## config.mk

```make
export PLATFORM = ihp-sg13g2
export DESIGN_NAME = ibex_trace_buffer
export DESIGN_NICKNAME = d
export VERILOG_FILES = /design/src/rtl/ibex_trace_buffer.sv
export SDC_FILE = /design/constraint.sdc
export NUM_CORES = 2
export LEC_CHECK = 0
export ABC_AREA = 1
export BUFFER_PORTS_ARGS = -buffer_cell sg13g2_buf_2
export CORE_MARGIN = 18
export CORE_UTILIZATION = 30
export DETAILED_ROUTE_END_ITERATION = 16
export REMOVE_ABC_BUFFERS = 1
export SLEW_MARGIN = 5
export SYNTH_ARGS = -nofsm -noshare
export SYNTH_HDL_FRONTEND = slang
export SYNTH_SLANG_ARGS = --single-unit
```

## constraint.sdc

```tcl
create_clock -name clk_i -period 60.8 [get_ports clk_i]
set_clock_uncertainty 0.1 [all_clocks]
set_input_delay 12.16 -clock clk_i [delete_from_list [all_inputs] [get_ports clk_i]]
set_output_delay 12.16 -clock clk_i [all_outputs]
set_load 0.005 [all_outputs]
```

## src/rtl/ibex_trace_buffer.sv

```systemverilog
// ibex_trace_buffer: RVFI retirement trace capture into a Depth-entry circular
// buffer, drained over a valid/ready stream. Stream mode drains while capturing
// and counts dropped records; ring mode keeps the newest Depth records and
// freezes a programmable number of retirements after a PC trigger.
// Optional macro IBEX_TRACE_BUF_TIMESTAMP_EN adds a 32-bit cycle timestamp per record.
module ibex_trace_buffer #(
  parameter int unsigned Depth    = 16,
  parameter int unsigned SeqWidth = 16,
  parameter int unsigned OvfWidth = 16
) (
  input  logic                     clk_i,
  input  logic                     rst_i,
  input  logic                     enable_i,
  input  logic                     mode_i,
  input  logic                     clear_i,
  input  logic                     trig_en_i,
  input  logic [31:0]              trig_pc_i,
  input  logic [$clog2(Depth):0]   post_trig_i,
  input  logic                     rvfi_valid,
  input  logic [63:0]              rvfi_order,
  input  logic [31:0]              rvfi_insn,
  input  logic                     rvfi_trap,
  input  logic                     rvfi_intr,
  input  logic [31:0]              rvfi_pc_rdata,
  input  logic [4:0]               rvfi_rd_addr,
  input  logic [31:0]              rvfi_rd_wdata,
  input  logic [31:0]              rvfi_mem_addr,
  input  logic [3:0]               rvfi_mem_rmask,
  input  logic [3:0]               rvfi_mem_wmask,
  output logic                     trace_valid_o,
  input  logic                     trace_ready_i,
  output logic [31:0]              trace_pc_o,
  output logic [31:0]              trace_insn_o,
  output logic [4:0]               trace_rd_addr_o,
  output logic [31:0]              trace_rd_wdata_o,
  output logic [31:0]              trace_mem_addr_o,
  output logic [3:0]               trace_flags_o,
  output logic [SeqWidth-1:0]      trace_seq_o,
  output logic [31:0]              trace_time_o,
  output logic [$clog2(Depth):0]   count_o,
  output logic [OvfWidth-1:0]      overflow_cnt_o,
  output logic                     triggered_o,
  output logic                     frozen_o
);

  localparam int unsigned AW = $clog2(Depth);
  localparam int unsigned CW = AW + 1;

  typedef enum logic [1:0] {
    ST_DISABLED,
    ST_CAPTURE,
    ST_POST,
    ST_FROZEN
  } state_e;

  state_e          state_q, state_d;
  logic            mode_q, mode_d;     // 0 = stream, 1 = ring
  logic [CW-1:0]   rem_q, rem_d;
  logic            push, trig_set;

  logic [AW-1:0]   head_q, tail_q;
  logic [CW-1:0]   count_q, count_d;
  logic [OvfWidth-1:0] ovf_q;
  logic            trig_q;
  logic            full, pop, wr_en, drop, ring_ovw, head_adv;

  logic [31:0]         pc_mem    [Depth];
  logic [31:0]         insn_mem  [Depth];
  logic [4:0]          rd_mem    [Depth];
  logic [31:0]         wdata_mem [Depth];
  logic [31:0]         maddr_mem [Depth];
  logic [3:0]          flags_mem [Depth];
  logic [SeqWidth-1:0] seq_mem   [Depth];

  logic unused_order;
  assign unused_order = ^rvfi_order;

  // State, latched mode and post-trigger countdown registers
  always_ff @(posedge clk_i or posedge rst_i) begin
    if (rst_i) begin
      state_q <= ST_DISABLED;
      mode_q  <= 1'b0;
      rem_q   <= '0;
    end else begin
      state_q <= state_d;
      mode_q  <= mode_d;
      rem_q   <= rem_d;
    end
  end

  // Next-state logic; clear_i overrides every other transition
  always_comb begin
    state_d  = state_q;
    mode_d   = mode_q;
    rem_d    = rem_q;
    trig_set = 1'b0;
    push     = rvfi_valid & ((state_q == ST_CAPTURE) | (state_q == ST_POST));
    if (clear_i) begin
      state_d = enable_i ? ST_CAPTURE : ST_DISABLED;
      rem_d   = '0;
      if (enable_i) mode_d = mode_i;
    end else begin
      unique case (state_q)
        ST_DISABLED: begin
          if (enable_i) begin
            state_d = ST_CAPTURE;
            mode_d  = mode_i;
          end
        end
        ST_CAPTURE: begin
          if (mode_q && trig_en_i && rvfi_valid && (rvfi_pc_rdata == trig_pc_i)) begin
            trig_set = 1'b1;
            if (post_trig_i == '0) begin
              state_d = ST_FROZEN;
            end else begin
              state_d = ST_POST;
              rem_d   = post_trig_i;
            end
          end else if (!enable_i) begin
            state_d = ST_DISABLED;
          end
        end
        ST_POST: begin
          if (push) begin
            rem_d = rem_q - 1'b1;
            if (rem_q == CW'(1)) state_d = ST_FROZEN;
          end
          if (!enable_i) state_d = ST_FROZEN;
        end
        default: state_d = ST_FROZEN;
      endcase
    end
  end

  assign trace_valid_o = (count_q != '0) & (~mode_q | (state_q == ST_FROZEN));

  // Buffer bookkeeping: ring mode never pops while capturing, so a ring push
  // into a full buffer simply slides the window (head and tail both advance)
  always_comb begin
    full     = (count_q == CW'(Depth));
    pop      = trace_valid_o & trace_ready_i;
    wr_en    = push & ~clear_i & (mode_q | ~full | pop);
    drop     = push & ~clear_i & ~mode_q & full & ~pop;
    ring_ovw = wr_en & mode_q & full;
    head_adv = pop | ring_ovw;
    count_d  = count_q + CW'(wr_en & ~ring_ovw) - CW'(pop);
  end

  // Pointers, occupancy, overflow counter and trigger flag
  always_ff @(posedge clk_i or posedge rst_i) begin
    if (rst_i) begin
      head_q  <= '0;
      tail_q  <= '0;
      count_q <= '0;
      ovf_q   <= '0;
      trig_q  <= 1'b0;
    end else if (clear_i) begin
      head_q  <= '0;
      tail_q  <= '0;
      count_q <= '0;
      ovf_q   <= '0;
      trig_q  <= 1'b0;
    end else begin
      if (head_adv) head_q <= head_q + 1'b1;
      if (wr_en)    tail_q <= tail_q + 1'b1;
      count_q <= count_d;
      if (drop && (ovf_q != '1)) ovf_q <= ovf_q + 1'b1;
      if (trig_set) trig_q <= 1'b1;
    end
  end

  // Record storage; reset so that the data outputs read zero after reset
  always_ff @(posedge clk_i or posedge rst_i) begin
    if (rst_i) begin
      for (int unsigned i = 0; i < Depth; i++) begin
        pc_mem[i]    <= '0;
        insn_mem[i]  <= '0;
        rd_mem[i]    <= '0;
        wdata_mem[i] <= '0;
        maddr_mem[i] <= '0;
        flags_mem[i] <= '0;
        seq_mem[i]   <= '0;
      end
    end else if (wr_en) begin
      pc_mem[tail_q]    <= rvfi_pc_rdata;
      insn_mem[tail_q]  <= rvfi_insn;
      rd_mem[tail_q]    <= rvfi_rd_addr;
      wdata_mem[tail_q] <= rvfi_rd_wdata;
      maddr_mem[tail_q] <= rvfi_mem_addr;
      flags_mem[tail_q] <= {rvfi_trap, rvfi_intr, |rvfi_mem_rmask, |rvfi_mem_wmask};
      seq_mem[tail_q]   <= rvfi_order[SeqWidth-1:0];
    end
  end

  assign trace_pc_o       = pc_mem[head_q];
  assign trace_insn_o     = insn_mem[head_q];
  assign trace_rd_addr_o  = rd_mem[head_q];
  assign trace_rd_wdata_o = wdata_mem[head_q];
  assign trace_mem_addr_o = maddr_mem[head_q];
  assign trace_flags_o    = flags_mem[head_q];
  assign trace_seq_o      = seq_mem[head_q];
  assign count_o          = count_q;
  assign overflow_cnt_o   = ovf_q;
  assign triggered_o      = trig_q;
  assign frozen_o         = (state_q == ST_FROZEN);

`ifdef IBEX_TRACE_BUF_TIMESTAMP_EN
  logic [31:0] time_q;
  logic [31:0] time_mem [Depth];

  // Free-running cycle counter, zeroed by clear_i
  always_ff @(posedge clk_i or posedge rst_i) begin
    if (rst_i)        time_q <= '0;
    else if (clear_i) time_q <= '0;
    else              time_q <= time_q + 1'b1;
  end

  // Timestamp stored alongside each accepted record
  always_ff @(posedge clk_i or posedge rst_i) begin
    if (rst_i) begin
      for (int unsigned i = 0; i < Depth; i++) time_mem[i] <= '0;
    end else if (wr_en) begin
      time_mem[tail_q] <= time_q;
    end
  end

  assign trace_time_o = time_mem[head_q];
`else
  assign trace_time_o = '0;
`endif

endmodule

```

Word-level counts from Yosys, hierarchy flattened
Cells that the tools add are included.

Flip-flop bits (word level): 2486. Input port bits: 252. Output and inout bits: 209. Logic and storage cells: 250.

Add/sub/neg operators: 6. $lt $le $gt $ge: 3. Equality and inequality tests: 14. Multiplexer cells: 66. Bitwise logic cells: 23. Reduce and logical (&&, ||, !) cells: 18.

Operator list (number): bitwise mux 512 bit (4); binary-select mux 32 bit (select 4 bit) (4); two-way mux 32 bit (9); bitwise mux 256 bit (1); demux 32 bit (select 4 bit) (1); bitwise mux 80 bit (1); two-way mux 16 bit (5); binary-select mux 16 bit (select 4 bit) (1); bitwise mux 64 bit (1); demux 16 bit (select 4 bit) (1); two-way mux 5 bit (8); equality test 32 bit (1); two-way mux 4 bit (7); binary-select mux 5 bit (select 4 bit) (1); demux 5 bit (select 4 bit) (1); adder 16 x 1 -> 16 bit, second input constant (1); binary-select mux 4 bit (select 4 bit) (1); demux 4 bit (select 4 bit) (1); != test 16 bit, second input constant (1); two-way mux 2 bit (7); AND 1 bit (10); greater-or-equal comparator 5 bit, second input constant (2); two-way mux 1 bit (10); inverter 4 -> 5 bit (2); 27 further kinds (49).

Longest topological paths before layout
Depth in word-level cells: 13. Depth in mapped cells: 16. Mapped depth without buffers: 14.

Least setup slack after synthesis
Ideal clock, no wire load.

Path kind: input port to flip-flop. Start point: input clear_i. End point: register flags_mem[10] (netlist bit). Setup time: 0.128 ns. Data arrival time: 13.172 ns. Required time: 60.572 ns. Slack: 47.400 ns. Stages on the path: 11. Path buffers: 6. Cells stage by stage: buf_1 nor2_2 nand2_1 buf_4 nor3_2 nand2_2 buf_2 buf_8 buf_8 buf_8 o21ai_1.

Cells in the longest elaborated chain, start to end: 3.

Ends and longest elaborated chain: start, declared (RTL line 15) `input logic clear_i,`; inverter 1 bit (RTL line 142) `wr_en = push & ~clear_i & (mode_q | ~full | pop);`; AND 1 bit (2 in series) (RTL line 142); end signal, assigned by index (RTL line 190) `flags_mem[tail_q] <= {rvfi_trap, rvfi_intr, |rvfi_mem_rmask, |rvfi_mem_wmask};`; end, declared (RTL line 72) `logic [3:0] flags_mem [Depth];`.

Every way passes these cells. A chain may end at the register's enable or synchronous reset.

Final worst setup path
Start point: register head_q[1]. End point: output trace_rd_wdata_o[13].

Cells in the longest elaborated chain, start to end: 4.

Ends and longest elaborated chain: start, declared (RTL line 61) `logic [AW-1:0] head_q, tail_q;`; start signal, assigned (RTL line 164) `if (head_adv) head_q <= head_q + 1'b1;`; inverter 4 -> 5 bit (implied by the code) (RTL line 198) `assign trace_rd_wdata_o = wdata_mem[head_q];`; binary-select mux 32 bit (select 4 bit) (RTL line 198); two-way mux 32 bit (implied by the code) (2 in series) (RTL line 198); end, declared (RTL line 35) `output logic [31:0] trace_rd_wdata_o,`.

Every way passes these cells. The select of a mux whose other input is x is not followed.

==> results.sh <==
export IMPL_status="finished with violations"
export IMPL_violations="max-fanout violations"
export IMPL_n_tap_cell=0
export IMPL_cts_setup_buffers=0
export IMPL_dp_hpwl_microns=377000
export IMPL_final_common_cell="o21ai_1"
export IMPL_die_y_microns=878
export IMPL_netlist_area_sq_um=213000
export IMPL_cts_tree="built"
export IMPL_vias=96414
export IMPL_cp_startpoint="head_q[1]"
export IMPL_h_tree_depth=6
export IMPL_start_util_pct=30.1
export IMPL_avgSynthCellArea_sq_um=16.9
export IMPL_setup_viol=0
export IMPL_synth_cell_types=35
export IMPL_drcViolationCount=0
export IMPL_setup_tns_ns=0
export IMPL_crit_fanout=8
export IMPL_ios=461
export IMPL_core_area_sq_um=707000
export IMPL_vdd_drop_max_mv=1.11
export IMPL_routed_wl_microns=500000
export IMPL_crit_required_ns=48.54
export IMPL_endpoint_kind="output port"
export IMPL_fmax_mhz=58.8
export IMPL_crit_type="reg2out"
export IMPL_cts_sinks=2486
export IMPL_hold_viol=0
export IMPL_slew_headroom_pct=71.9
export IMPL_setup_ws_ns=43.79
export IMPL_root_buffer="buf_16"
export IMPL_worst_hold_path_type="reg2reg"
export IMPL_clockBufferDepth=4
export IMPL_worstMarginPinSlew_ns=0.704
export IMPL_yosys_warnings=1
export IMPL_wire_per_inst_microns=34.9
export IMPL_powerDensity_nw_per_um2=19.3
export IMPL_slew_violations=0
export IMPL_worstRegToRegCells=16
export IMPL_synth_ff_latch_count=2486
export IMPL_arrival_ns=4.75
export IMPL_worstReg2RegStart="state_q[1]"
export IMPL_path_clk_slew_ns=0.03
export IMPL_ant_nets=0
export IMPL_regToRegSetupSlack_ns=56.91
export IMPL_cp_endpoint="trace_rd_wdata_o[13]"
export IMPL_ys_seq_area_share_pct=57.2
export IMPL_place_gp_congestion=0.496
export IMPL_drt_initial_drc_count=5600
export IMPL_final_cell_mix="o21ai_1, nand2_1, dfrbpq_1, buf_1, nand3_1"
export IMPL_dp_slack_ns=44.18
export IMPL_die_w_microns=878
export IMPL_die_area_sq_um=771000
export IMPL_postCtsResizedCells=0
export IMPL_rsz0062_at_grt="no"
export IMPL_ctsHoldBuffers=0
export IMPL_drv_fanout=5
export IMPL_regToRegEndpoint="wdata_mem[9]"
export IMPL_num_rows=222
export IMPL_power_leakage_nw=30700
export IMPL_grt_pass1_vias=98260
export IMPL_antenna_found_initial=8
export IMPL_grt_pass1_wl_microns=740000
export IMPL_io_buffers=380
export IMPL_synth_cells=12602
export IMPL_grt_overflow_total=0
export IMPL_nNetsFinal=14562
export IMPL_clock_latency_ns=0.49
export IMPL_period_share_pct=28.0
export IMPL_grt_total_usage_pct=7.98
export IMPL_grt_start_max_net_pins=17
export IMPL_min_period_ns=17.01
export IMPL_maxCapViolCount=0
export IMPL_viasPerCell=6.73
export IMPL_numCtsBuffers=382
export IMPL_first_pass_iters=5
export IMPL_worst_setup_path_start_kind="flip-flop"
export IMPL_areaGrowthSynthToFinish_pct=10.6
export IMPL_final_util_pct=33.3
export IMPL_layout_drive_gt1_share_pct=5.71
==> sequential cells by signal (all words and copies together) (netlist names) <==
signal and flops:
seq_mem 256, count_o 5, wdata_mem 512, head_q 4
insn_mem 512, rem_q 5, state_q 2, triggered_o 1
mode_q 1, pc_mem 512, rd_mem 80, maddr_mem 512
overflow_cnt_o 16, tail_q 4, flags_mem 64
==> metrics by stage <==
stage	hold WS [ns]	std cells	cell area, sq um	power, mW
floorplan	0.166	11388	198000	3.44
global placement	0.174	13926	218000	3.10
detailed placement	0.178	13926	218000	3.10
CTS	0.186	14322	235000	4.54
global route	0.194	14322	235000	4.68
finish	0.182	14326	235000	4.55
==> Yosys cell counts <==
cell type	n	area share, %
and3_1	2	0.012
nor3_2	8	0.061
nand3_1	802	3.4
nor2_2	4	0.020
o21ai_1	2877	12
buf_1	569	1.9
tielo	1	0.0034
xor2_1	12	0.082
nor2b_1	49	0.21
nor2b_2	1	0.0060
a21o_1	10	0.060
dfrbpq_1	2486	57
nor4_1	9	0.046
a221oi_1	219	1.5
a21oi_2	1	0.0068
buf_4	324	2.2
a22oi_1	224	1.1
nand2_1	2796	9.5
nor3_1	56	0.24
inv_1	262	0.67
inv_2	3	0.010
and3_2	1	0.0060
nand2b_1	738	3.1
inv_4	1	0.0051
nand2_2	24	0.12
buf_8	179	2.0
and2_1	5	0.021
mux2_1	53	0.45
or4_1	1	0.0068
xnor2_1	16	0.11
buf_2	173	0.74
nand3b_1	1	0.0060
nor2_1	267	0.91
a21oi_1	423	1.8
nand4_1	5	0.026
==> layout make-up <==
class | instances | area, sq um
diodes | 4 | 21.8
clock buffers | 391 | 17700
clock inverters | 5 | 39.9
fillers | 45387 | 471000
inverters | 266 | 1460
multi-input cells | 8604 | 74900
flip-flops and latches | 2486 | 122000
tie cells | 32 | 232
repair buffers | 2538 | 19100
==> per-layer routing <==
layer   track usage (%)  routed length, microns  up-vias
Metal1                -                       -    48062
Metal5           0.0212                     490        -
Metal3             14.3                  244000     1925
Metal4            0.152                   14000       16
Metal2             17.7                  241000    46411
==> kinds of logic after synthesis <==
group,count (synthesis),synth area share (%)
other cells,1,0.00341
buf+inv,1511,7.56
mux,53,0.452
simple gates,4769,17.8
flops,2486,57.2
compound gates,3754,16.8
xor+xnor,28,0.191
==> report_power, final <==
part	switching, mW	internal [mW]	total (mW)
clock network	0.507	0.932	1.47
logic	0.389	0.222	0.613
registers	0.0483	2.42	2.47
==> how the worst min path moves through the flow <==
stage	start	endpoint	slack (ns)	cells after the start
global route	pc_mem[71]	pc_mem[71]	0.19	2
CTS	wdata_mem[226]	wdata_mem[226]	0.19	2
detailed placement	insn_mem[475]	insn_mem[475]	0.18	2
global placement	pc_mem[379]	pc_mem[379]	0.17	2
finish	wdata_mem[201]	wdata_mem[201]	0.18	2
floorplan	insn_mem[101]	insn_mem[101]	0.17	2
==> critical path, stage by stage (launching register included) <==
cell,delay [ns]
dfrbpq_1,0.34
buf_1,0.25
nand2_1,0.33
inv_1,0.30
buf_1,0.26
buf_1,0.25
buf_1,0.29
buf_1,0.28
buf_1,0.22
buf_1,0.23
buf_1,0.23
buf_1,0.22
buf_1,0.22
buf_1,0.21
buf_1,0.21
nand2_1,0.09
nand3_1,0.06
nand3_1,0.09
nand2_1,0.07
buf_2,0.09
Power figures use the tool's default switching activity.
